===== src/rtl/lock_controller_if.sv =====
`default_nettype none
// ============================================================================
//  Module   : lock_controller_if
//  Purpose  : Bundles the keypad/command inputs and the status outputs of the
//             combination lock into one interface.
//  Signals  : btn      [3:0]  one-hot digit pulses (bit i = digit i)
//             lock_cmd        single-cycle relock request
//             prog            single-cycle program-new-code request
//             status   [1:0]  00 idle, 01 failed, 10 unlocked
//             count    [3:0]  digits entered so far (0..3)
//             lockout         high during the extended lockout hold
//  Modports : master (keypad side) drives the inputs, slave (lock) the outputs
//  Revision : 1.0  initial release
// ============================================================================
interface lock_controller_if;
    logic [3:0] btn;
    logic       lock_cmd;
    logic       prog;
    logic [1:0] status;
    logic [3:0] count;
    logic       lockout;

    modport master (
        output btn,
        output lock_cmd,
        output prog,
        input  status,
        input  count,
        input  lockout
    );

    modport slave (
        input  btn,
        input  lock_cmd,
        input  prog,
        output status,
        output count,
        output lockout
    );
endinterface
`default_nettype wire


===== src/rtl/lock_controller.sv =====
`default_nettype none
// ============================================================================
//  Module   : lock_controller
//  Purpose  : Three-digit combination lock with failure counting, timed
//             failure hold / lockout, inactivity timeout and code programming.
//  Ports    : clk    - single rising-edge clock
//             reset  - synchronous, active-low reset
//             bus    - lock_controller_if.slave (btn, lock_cmd, prog in;
//                      status, count, lockout out, all registered)
//  Revision : 1.0  initial release
// ============================================================================
module lock_controller #(
    parameter logic [5:0]  DEFAULT_CODE = 6'b00_01_10,
    parameter logic [25:0] TIMEOUT      = 26'd10_000_000,
    parameter logic [25:0] FAIL_HOLD    = 26'd5_000_000,
    parameter logic [1:0]  MAX_FAILS    = 2'd3
) (
    input  wire logic          clk,
    input  wire logic          reset,
    lock_controller_if.slave   bus
);

    typedef enum logic [2:0] {
        S_IDLE     = 3'd0,
        S_ENTRY    = 3'd1,
        S_FAILED   = 3'd2,
        S_UNLOCKED = 3'd3,
        S_PROGRAM  = 3'd4
    } state_t;

    localparam logic [1:0] C_ST_IDLE     = 2'b00;
    localparam logic [1:0] C_ST_FAILED   = 2'b01;
    localparam logic [1:0] C_ST_UNLOCKED = 2'b10;

    // The shared timer is wide enough for the 4x lockout hold.
    localparam logic [27:0] C_TIMEOUT_LAST   = {2'b00, TIMEOUT} - 28'd1;
    localparam logic [27:0] C_HOLD_LAST      = {2'b00, FAIL_HOLD} - 28'd1;
    localparam logic [27:0] C_LOCK_HOLD_LAST = {FAIL_HOLD, 2'b00} - 28'd1;

    state_t      state_q,    state_d;
    logic [1:0]  status_q,   status_d;
    logic [3:0]  count_q,    count_d;
    logic        lockout_q,  lockout_d;
    logic [1:0]  fails_q,    fails_d;
    logic [27:0] timer_q,    timer_d;
    logic        mismatch_q, mismatch_d;
    logic [5:0]  shadow_q,   shadow_d;
    logic [5:0]  code_q,     code_d;

    logic        w_press;
    logic [1:0]  w_digit;
    logic [1:0]  w_expected;
    logic [1:0]  w_fails_inc;
    logic        w_timeout;
    logic        w_hold_done;

    // Exactly one bit set counts as a press; zero or multiple bits are ignored.
    assign w_press = (bus.btn != 4'b0000) && ((bus.btn & (bus.btn - 4'd1)) == 4'b0000);

    always_comb begin
        w_digit = 2'd0;
        case (bus.btn)
            4'b0010: w_digit = 2'd1;
            4'b0100: w_digit = 2'd2;
            4'b1000: w_digit = 2'd3;
            default: w_digit = 2'd0;
        endcase
    end

    // Stored digit the next press is compared against, selected by the
    // number of digits already entered.
    always_comb begin
        w_expected = code_q[1:0];
        case (count_q[1:0])
            2'd0:    w_expected = code_q[5:4];
            2'd1:    w_expected = code_q[3:2];
            default: w_expected = code_q[1:0];
        endcase
    end

    assign w_fails_inc = (fails_q >= MAX_FAILS) ? MAX_FAILS : (fails_q + 2'd1);
    assign w_timeout   = (timer_q == C_TIMEOUT_LAST);
    // lockout_q is set on entry to FAILED, so it selects the hold length.
    assign w_hold_done = lockout_q ? (timer_q == C_LOCK_HOLD_LAST)
                                   : (timer_q == C_HOLD_LAST);

    always_comb begin
        state_d    = state_q;
        status_d   = status_q;
        count_d    = count_q;
        lockout_d  = lockout_q;
        fails_d    = fails_q;
        timer_d    = timer_q;
        mismatch_d = mismatch_q;
        shadow_d   = shadow_q;
        code_d     = code_q;

        case (state_q)
            S_IDLE: begin
                status_d  = C_ST_IDLE;
                count_d   = 4'd0;
                lockout_d = 1'b0;
                timer_d   = 28'd0;
                if (w_press) begin
                    state_d    = S_ENTRY;
                    count_d    = 4'd1;
                    mismatch_d = (w_digit != w_expected);
                end
            end

            S_ENTRY: begin
                status_d = C_ST_IDLE;
                if (count_q == 4'd3) begin
                    // Third digit was registered last edge; resolve now.
                    count_d = 4'd0;
                    timer_d = 28'd0;
                    if (mismatch_q) begin
                        state_d   = S_FAILED;
                        status_d  = C_ST_FAILED;
                        fails_d   = w_fails_inc;
                        lockout_d = (w_fails_inc == MAX_FAILS);
                    end else begin
                        state_d  = S_UNLOCKED;
                        status_d = C_ST_UNLOCKED;
                        fails_d  = 2'd0;
                    end
                end else if (w_press) begin
                    count_d    = count_q + 4'd1;
                    mismatch_d = mismatch_q | (w_digit != w_expected);
                    timer_d    = 28'd0;
                end else if (w_timeout) begin
                    state_d  = S_IDLE;
                    count_d  = 4'd0;
                    timer_d  = 28'd0;
                end else begin
                    timer_d = timer_q + 28'd1;
                end
            end

            S_FAILED: begin
                status_d = C_ST_FAILED;
                count_d  = 4'd0;
                if (w_hold_done) begin
                    state_d    = S_IDLE;
                    status_d   = C_ST_IDLE;
                    lockout_d  = 1'b0;
                    timer_d    = 28'd0;
                    mismatch_d = 1'b0;
                end else begin
                    timer_d = timer_q + 28'd1;
                end
            end

            S_UNLOCKED: begin
                status_d = C_ST_UNLOCKED;
                count_d  = 4'd0;
                timer_d  = 28'd0;
                if (bus.lock_cmd) begin
                    state_d  = S_IDLE;
                    status_d = C_ST_IDLE;
                end else if (bus.prog) begin
                    state_d  = S_PROGRAM;
                    shadow_d = 6'd0;
                end
            end

            S_PROGRAM: begin
                status_d = C_ST_UNLOCKED;
                if (bus.lock_cmd) begin
                    state_d  = S_IDLE;
                    status_d = C_ST_IDLE;
                    count_d  = 4'd0;
                    timer_d  = 28'd0;
                end else if (count_q == 4'd3) begin
                    // Whole new code committed in one edge.
                    code_d  = shadow_q;
                    state_d = S_UNLOCKED;
                    count_d = 4'd0;
                    timer_d = 28'd0;
                end else if (w_press) begin
                    count_d  = count_q + 4'd1;
                    shadow_d = {shadow_q[3:0], w_digit};
                    timer_d  = 28'd0;
                end else if (w_timeout) begin
                    state_d = S_UNLOCKED;
                    count_d = 4'd0;
                    timer_d = 28'd0;
                end else begin
                    timer_d = timer_q + 28'd1;
                end
            end

            default: begin
                state_d   = S_IDLE;
                status_d  = C_ST_IDLE;
                count_d   = 4'd0;
                lockout_d = 1'b0;
                timer_d   = 28'd0;
            end
        endcase
    end

    always_ff @(posedge clk) begin
        if (!reset) begin
            state_q    <= S_IDLE;
            status_q   <= C_ST_IDLE;
            count_q    <= 4'd0;
            lockout_q  <= 1'b0;
            fails_q    <= 2'd0;
            timer_q    <= 28'd0;
            mismatch_q <= 1'b0;
            shadow_q   <= 6'd0;
            code_q     <= DEFAULT_CODE;
        end else begin
            state_q    <= state_d;
            status_q   <= status_d;
            count_q    <= count_d;
            lockout_q  <= lockout_d;
            fails_q    <= fails_d;
            timer_q    <= timer_d;
            mismatch_q <= mismatch_d;
            shadow_q   <= shadow_d;
            code_q     <= code_d;
        end
    end

    assign bus.status  = status_q;
    assign bus.count   = count_q;
    assign bus.lockout = lockout_q;

endmodule
`default_nettype wire


===== src/flat_wrapper.sv =====
// flat-port wrapper written by rule: the top's interface ports become plain ports
module lock_controller_flat 
#(
    parameter logic [5:0]  DEFAULT_CODE = 6'b00_01_10,
    parameter logic [25:0] TIMEOUT      = 26'd10_000_000,
    parameter logic [25:0] FAIL_HOLD    = 26'd5_000_000,
    parameter logic [1:0]  MAX_FAILS    = 2'd3
)
  (clk, reset, bus_btn, bus_lock_cmd, bus_prog, bus_status, bus_count, bus_lockout);
  lock_controller_if bus_i ();
  input  wire logic clk;
  input  wire logic reset;
  input wire logic [$bits(bus_i.btn)-1:0] bus_btn;
  input wire logic [$bits(bus_i.lock_cmd)-1:0] bus_lock_cmd;
  input wire logic [$bits(bus_i.prog)-1:0] bus_prog;
  output wire logic [$bits(bus_i.status)-1:0] bus_status;
  output wire logic [$bits(bus_i.count)-1:0] bus_count;
  output wire logic [$bits(bus_i.lockout)-1:0] bus_lockout;
  assign bus_i.btn = bus_btn;
  assign bus_i.lock_cmd = bus_lock_cmd;
  assign bus_i.prog = bus_prog;
  assign bus_status = bus_i.status;
  assign bus_count = bus_i.count;
  assign bus_lockout = bus_i.lockout;
  lock_controller #(.DEFAULT_CODE(DEFAULT_CODE), .TIMEOUT(TIMEOUT), .FAIL_HOLD(FAIL_HOLD), .MAX_FAILS(MAX_FAILS)) u_core (.clk(clk), .reset(reset), .bus(bus_i));
endmodule

===== config.mk =====
export PLATFORM = ihp-sg13g2
export DESIGN_NAME = lock_controller_flat
export DESIGN_NICKNAME = d
export VERILOG_FILES = /design/src/rtl/lock_controller_if.sv /design/src/rtl/lock_controller.sv /design/src/flat_wrapper.sv
export SDC_FILE = /design/constraint.sdc
export NUM_CORES = 1
export LEC_CHECK = 0
export ABC_AREA = 0
export BUFFER_PORTS_ARGS = -buffer_cell sg13g2_buf_2
export CORE_MARGIN = 20
export CORE_UTILIZATION = 28
export CTS_CLUSTER_SIZE = 7
export DETAILED_ROUTE_END_ITERATION = 8
export PLACE_DENSITY = 0.52
export SLEW_MARGIN = 20
export SYNTH_ARGS = -nofsm -noshare
export SYNTH_HDL_FRONTEND = slang
export SYNTH_SLANG_ARGS = --single-unit

===== constraint.sdc =====
create_clock -name clk -period 1.2 [get_ports clk]
set_input_delay 0.24 -clock clk [delete_from_list [all_inputs] [get_ports clk]]
set_output_delay 0.24 -clock clk [all_outputs]
set_load 0.02 [all_outputs]

==> results of run 1 <==
==> sequential cells by signal (all words and copies together), names as in the netlist <==
signal / flops
u_core.bus.count: 4
u_core.bus.lockout: 1
u_core.bus.status: 2
u_core.code_q: 6
u_core.fails_q: 2
u_core.mismatch_q: 1
u_core.shadow_q: 6
u_core.state_q: 3
u_core.timer_q: 28
==> worst paths after layout <==
| path | startpoint | to | slack (ns) | depth (start not counted) |
|---|---|---|---|---|
| max | u_core.timer_q[13] | u_core.timer_q[13] | -0.10 | 7 |
| max reg2reg | u_core.timer_q[13] | u_core.timer_q[13] | -0.10 | 7 |
| min | reset | u_core.code_q[1] | 0.25 | 2 |
| min reg2reg | u_core.shadow_q[4] | u_core.code_q[4] | 0.30 | 2 |
==> final cells by class <==
cell class | instances | area (sq um)
Clock buffer | 13 | 241
Clock inverter | 3 | 16.3
Timing Repair Buffer | 138 | 1120
Inverter | 17 | 98.0
Sequential cell | 53 | 2630
Multi-Input combinational cell | 275 | 2930
Tie cell | 53 | 385
Fill cell | 1265 | 11600
==> synthesized netlist by cell type, types with 6 or more instances <==
library cell  instances
xnor2_1              21
nor2b_1               9
inv_1                17
and2_1               12
a21oi_1              21
o21ai_1              28
nor2_1               50
or2_1                 7
nand3_1              13
nand2_1              35
dfrbpq_1             53
nor3_1               10
xor2_1               10
nand4_1              11
nor4_1                6
==> layer usage <==
| metal | share of wire [%] | routed length [um] | GRT usage (%) | vias up |
|---|---|---|---|---|
| Metal4 | 1.4 | 156 | 0 | 0 |
| Metal2 | 55 | 5940 | 11.6 | 1255 |
| Metal3 | 43 | 4670 | 7.41 | 42 |
| Metal1 | - | - | - | 1599 |
| Metal5 | 0 | 0 | 0 | - |
==> power by group through the flow <==
stage / combinational [mW] / sequential (mW) / clock [mW]
after global routing: 0.568 / 2.44 / 1.18
after global placement: 0.476 / 2.46 / 0
after CTS: 0.492 / 2.44 / 1.11
after floorplan: 0.324 / 2.45 / 0
after detailed placement: 0.477 / 2.46 / 0
final: 0.513 / 2.44 / 1.08
==> cell families after synthesis <==
family / Yosys count
AO/OA/AOI/OAI: 57
XOR/XNOR: 31
buffers and inverters: 26
flip-flops: 53
multiplexers: 5
other: 1
AND/OR/NAND/NOR: 182
==> critical path: stages, from the launching register on <==
cell      delay [ns]
dfrbpq_2        0.23
nand3b_1        0.11
or4_1           0.18
a221oi_1        0.21
nor2b_2         0.12
o21ai_1         0.14
buf_4           0.16
nor2_1          0.05
==> repair_timing <==
| item | 4_1_cts | 5_1_grt |
|---|---|---|
| endpoints found under the setup margin | 41 | 49 |
| pin swaps | 29 | 22 |
| setup buffers | 12 | 5 |
| gates resized for setup | 35 | 30 |
==> metrics by stage <==
step | setup WS [ns] | power, mW | TNS [ns] | hold WS (ns) | cell area [sq um]
floorplan | -0.0126 | 2.78 | -0.0338 | 0.266 | 5940
global placement | -0.111 | 2.94 | -2.33 | 0.286 | 6810
detailed placement | -0.162 | 2.94 | -3.83 | 0.287 | 6810
CTS | -0.0815 | 4.04 | -1.50 | 0.233 | 7290
global route | -0.215 | 4.19 | -5.62 | 0.248 | 7420
finish | -0.102 | 4.03 | -1.91 | 0.251 | 7420
==> summary.md, run 1 <==
| Metric | Value |
|---|---|
| Top-area cell type share of the netlist area | 46.8% |
| Most frequent cells in the layout | buf_1 (104), tiehi (53), nand2_1 (34), dfrbpq_1 (34), buf_2 (33) |
| Routed len/inst | 19.5 um |
| Num CTS Buffers | 9 |
| Number of global-route vias before repair | 3014 |
| Util after Layout | 38.9% |
| Period utilization | 108% |
| Htree depth | 3 |
| Number of max-cap violations | 0 |
| Peak Freq | 768 MHz |
| Final Wtd Congestion | 0.495 |
| Combinational power share | 12.7% |
| Total Routed Length | 10800 um |
| CP Class | reg2reg |
| Area contributors post-synth | dfrbpq_1 (47%), nor2_1 (6.5%), xnor2_1 (5.5%) |
| Max-fanout violation count | 0 |
| Final Critical Period | 1.30 ns |
| Commonest non-fill, non-tap cell in the layout | buf_1 |
| Clk network pwr share | 26.7% |
| Row cnt | 36 |
| Switching part of the total | 19.6% |
| Status | complete, but fails checks |
| DRT antenna net count | 0 |
| Fin nets | 555 |
| Post-synthesis compound-gate area fraction | 9.88% |
| Maximum clock insertion buffer count | 2 |
| Post-synthesis xor/xnor area fraction | 8.12% |
| DRT Pass-1 Iters | 4 |
| Final setup viols | 28 |
| Global-route wire length before repair | 17700 um |
| Cts hold-fix bufs | 0 |
| Clk sink count | 53 |
| HP Class | in2reg |
| Global-route usage over all layers | 4.64% |
| Cells after Synth | 355 |
| Yosys top cell by area | dfrbpq_1 |
| Critical Path AT | 1.37 ns |
| Register area share after synthesis | 46.8% |
| CTS tree | built |
| Pin count of the biggest net entering global routing | 9 |
| Worst VDD drop | 0.0105 V |
| Share of post-route cells with drive strength above 1 | 20.7% |
| Core area | 19100 sq um |
| DR iter-0 viols | 108 |
| Setup crit end kind | register |
| DRC Markers | 0 |
| Clock root buffer master | buf_8 |
| Synth Area per Inst | 15.6 sq um |
| FF+latch count, synth | 53 |
| Synth warnings | 1 |
| Die height | 181 um |
| Vias | 2896 |
| RSZ-0062 raised after global routing | true |
| Seq pwr share | 60.6% |
| Failing checks | setup timing |
| Number of port buffers | 14 |
| Placed Instances | 523 |
| Clock Latency Late Sink | 0.18 ns |
| Leak | 746 nW |
| Detailed placer's ending HPWL | 8320 um |
| Reg clk slew, reported paths | 0.04 ns |
| Worst setup SP type | register |
| Area grow syn2layout | 33.9% |
| Taps Inserted | 0 |
| Slew @ Worst Pin | 0.245 ns |
| Post-synthesis mux area share | 1.64% |
| Synth Flop Type | dfrbpq_1 |
| NetSw | 789 uW |
| Synthesized area | 5540 sq um |
| N_diodes | 0 |
| Simple-Gate Fraction of Synth Area | 29.9% |
| Max_slew headroom | 90.2% |
| WP data required | 1.26 ns |
| Critical Path Fanout Max | 7 |
| Final worst slack | -0.102 ns |
| Clk_skew | 0.00563 ns |
| Total grt overflow | 0 |
| Vias per cell | 5.25 |
| Initial Util | 29.1% |
| Power per cell area | 543 nW/um^2 |
| Unique masters post-synth | 35 |
| I/O pin count | 15 |
| Fin cells | 552 |
| Chip Width | 181 um |
| Initial antenna violation count | 0 |
| Final Max Tran Viols | 0 |
| Combinational family with the most area after synthesis | simple AND/OR/NAND/NOR gates |
| Die area | 32700 sq um |
| Pint | 3.24 mW |
| Fin. Hold Viols | 0 |
Note: power is estimated with default switching activity, not from simulation.
==> run 2: changes to the inputs <==
--- a/config.mk
+++ b/config.mk
@@ -6,11 +6,11 @@
 export NUM_CORES = 1
 export LEC_CHECK = 0
 export ABC_AREA = 0
-export BUFFER_PORTS_ARGS = -buffer_cell sg13g2_buf_2
 export CORE_MARGIN = 20
 export CORE_UTILIZATION = 28
 export CTS_CLUSTER_SIZE = 7
 export DETAILED_ROUTE_END_ITERATION = 8
+export DONT_BUFFER_PORTS = 1
 export PLACE_DENSITY = 0.52
 export SLEW_MARGIN = 20
 export SYNTH_ARGS = -nofsm -noshare
==> run 2 against run 1 <==
  * The run still ends with setup timing unresolved
  * Clock skew is 0.0014 ns higher
  * Clock power hardly changed
  * First-iteration DRC count is 30% lower
  * Sequential share of layout area is 0.66 points higher
  * Critical endpoint is now u_core.state_q[0]
  * Largest power group unchanged
==> summary.md, run 2 (synthesis results as in run 1) <==
| Metric | Value |
|---|---|
| Clk sink count | 53 (unchanged) |
| Global-route usage over all layers | 4.47% (was 4.64%) |
| Die height | 181 um (unchanged) |
| Chip Width | 181 um (unchanged) |
| Max-fanout violation count | 0 (unchanged) |
| Pre-CTS setup slack | -0.169 ns (was -0.162 ns) |
| Fin nets | 535 (was 555) |
| Final Max Tran Viols | 0 (unchanged) |
| Fin cells | 532 (was 552) |
| Area grow syn2layout | 31.3% (was 33.9%) |
| Worst VDD drop | 0.0106 V (was 0.0105 V) |
| Num CTS Buffers | 9 (unchanged) |
| Total power | 4.01 mW (was 4.03 mW) |
| Area after DPL | 6580 sq um (was 6810 sq um) |
| CTS tree | built (unchanged) |
| Die area | 32700 sq um (unchanged) |
| DRC Markers | 0 (unchanged) |
| Util after Layout | 38.2% (was 38.9%) |
| Slew @ Worst Pin | 0.241 ns (was 0.245 ns) |
| Critical Path Fanout Max | 3 (was 7) |
| Number of global-route vias before repair | 2964 (was 3014) |
| Total Routed Length | 10700 um (was 10800 um) |
| Design Area, Final | 7280 sq um (was 7420 sq um) |
| Reg clk slew, reported paths | 0.03 ns (was 0.04 ns) |
| HP Class | in2reg (unchanged) |
| Final Wtd Congestion | 0.495 (unchanged) |
| Min Hold Slack | 0.147 ns (was 0.251 ns) |
| Detailed placer's ending HPWL | 8100 um (was 8320 um) |
| Critical Path AT | 1.33 ns (was 1.37 ns) |
| Placed Instances | 494 (was 523) |
| Initial Util | 29.1% (unchanged) |
| WP data required | 1.26 ns (about the same) |
| RSZ-0062 raised after global routing | true (unchanged) |
| Final setup viols | 26 (was 28) |
| Leak | 758 nW (was 746 nW) |
| Fin. Hold Viols | 0 (unchanged) |
| CP Class | reg2reg (unchanged) |
| Final worst slack | -0.0689 ns (was -0.102 ns) |
| Taps Inserted | 0 (unchanged) |
| Row cnt | 36 (unchanged) |
| Htree depth | 3 (unchanged) |
| Clock Latency Late Sink | 0.18 ns (about the same) |
| Number of port buffers | 0 (was 14) |
| Routed len/inst | 20.1 um (was 19.5 um) |
| I/O pin count | 15 (unchanged) |
| Peak Freq | 788 MHz (was 768 MHz) |
| Global-route wire length before repair | 17200 um (was 17700 um) |
| N_diodes | 0 (unchanged) |
| Top reg by flops | u_core.timer_q (unchanged) |
| Final Critical Period | 1.27 ns (was 1.30 ns) |
| Max_slew headroom | 90.4% (was 90.2%) |
| Most frequent cells in the layout | buf_1 (96), tiehi (53), dfrbpq_1 (36), nand2_1 (32), o21ai_1 (28) (was buf_1 (104), tiehi (53), nand2_1 (34), dfrbpq_1 (34), buf_2 (33)) |
| Clk_skew | 0.00700 ns (was 0.00563 ns) |
| Largest regs | u_core.timer_q: 28 flops, u_core.code_q: 6 flops, u_core.shadow_q: 6 flops (unchanged) |
| Clock root buffer master | buf_8 (unchanged) |
| Vias per cell | 5.23 (was 5.25) |
| Power per cell area | 551 nW/um^2 (was 543 nW/um^2) |
| Setup_tns | -1.05 ns (was -1.91 ns) |
| Failing checks | setup timing (unchanged) |
| Status | complete, but fails checks (unchanged) |
| Pin count of the biggest net entering global routing | 12 (was 9) |
| DR iter-0 viols | 76 (was 108) |
| Share of post-route cells with drive strength above 1 | 19.5% (was 20.7%) |
| Total grt overflow | 0 (unchanged) |
| Initial antenna violation count | 0 (unchanged) |
| Commonest non-fill, non-tap cell in the layout | buf_1 (unchanged) |
| Cts hold-fix bufs | 0 (unchanged) |
| Period utilization | 106% (was 108%) |
| Setup crit end kind | register (unchanged) |
| Number of max-cap violations | 0 (unchanged) |
| DRT antenna net count | 0 (unchanged) |
| DRT Pass-1 Iters | 4 (unchanged) |
| Vias | 2784 (was 2896) |
| Largest register FFs | 28 (unchanged) |
| Core area | 19100 sq um (unchanged) |
| Maximum clock insertion buffer count | 2 (unchanged) |
| Worst setup SP type | register (unchanged) |
run 2: where the power goes:
part | internal [mW] | switching (mW) | total (mW)
logic | 0.220 | 0.283 | 0.503
registers | 2.42 | 0.0201 | 2.44
clock network | 0.598 | 0.467 | 1.07
run 2: critical path, cell delays in order (launching register included):
cell      delay [ns]
dfrbpq_1        0.18
nor4_1          0.15
buf_2           0.12
and2_1          0.09
and4_2          0.23
a21oi_2         0.11
nor3_2          0.11
mux2_1          0.17
run 2: cell type report:
class	instances	area [sq um]
fill	1255	11800
multi-input combinational	275	2950
sequential	53	2630
timing repair buffer	118	969
tie	53	385
clock buffer	13	241
inverter	17	94.3
clock inverter	3	16.3
run 2: repair_timing:
action	CTS	global route
setup endpoints to repair	37	47
pin swaps	34	46
setup buffers	18	10
resized for setup	34	37
run 2: path summary, 6_finish.rpt:
path                           start                  to  slack [ns]  cells past startpoint
hold reg to reg   u_core.shadow_q[3]  u_core.shadow_q[5]        0.30                      2
hold / removal                 reset    u_core.code_q[2]        0.15                      1
setup / recovery  u_core.timer_q[25]   u_core.state_q[0]       -0.07                      7
setup reg to reg  u_core.timer_q[25]   u_core.state_q[0]       -0.07                      7
run 2: routing by layer:
layer	wire [um]	vias up	track usage, %	part of all wire, %
Metal5	0	-	0	0
Metal4	129	0	0	1.2
Metal3	4540	30	7.33	43
Metal2	6010	1203	10.9	56
Metal1	-	1551	-	-
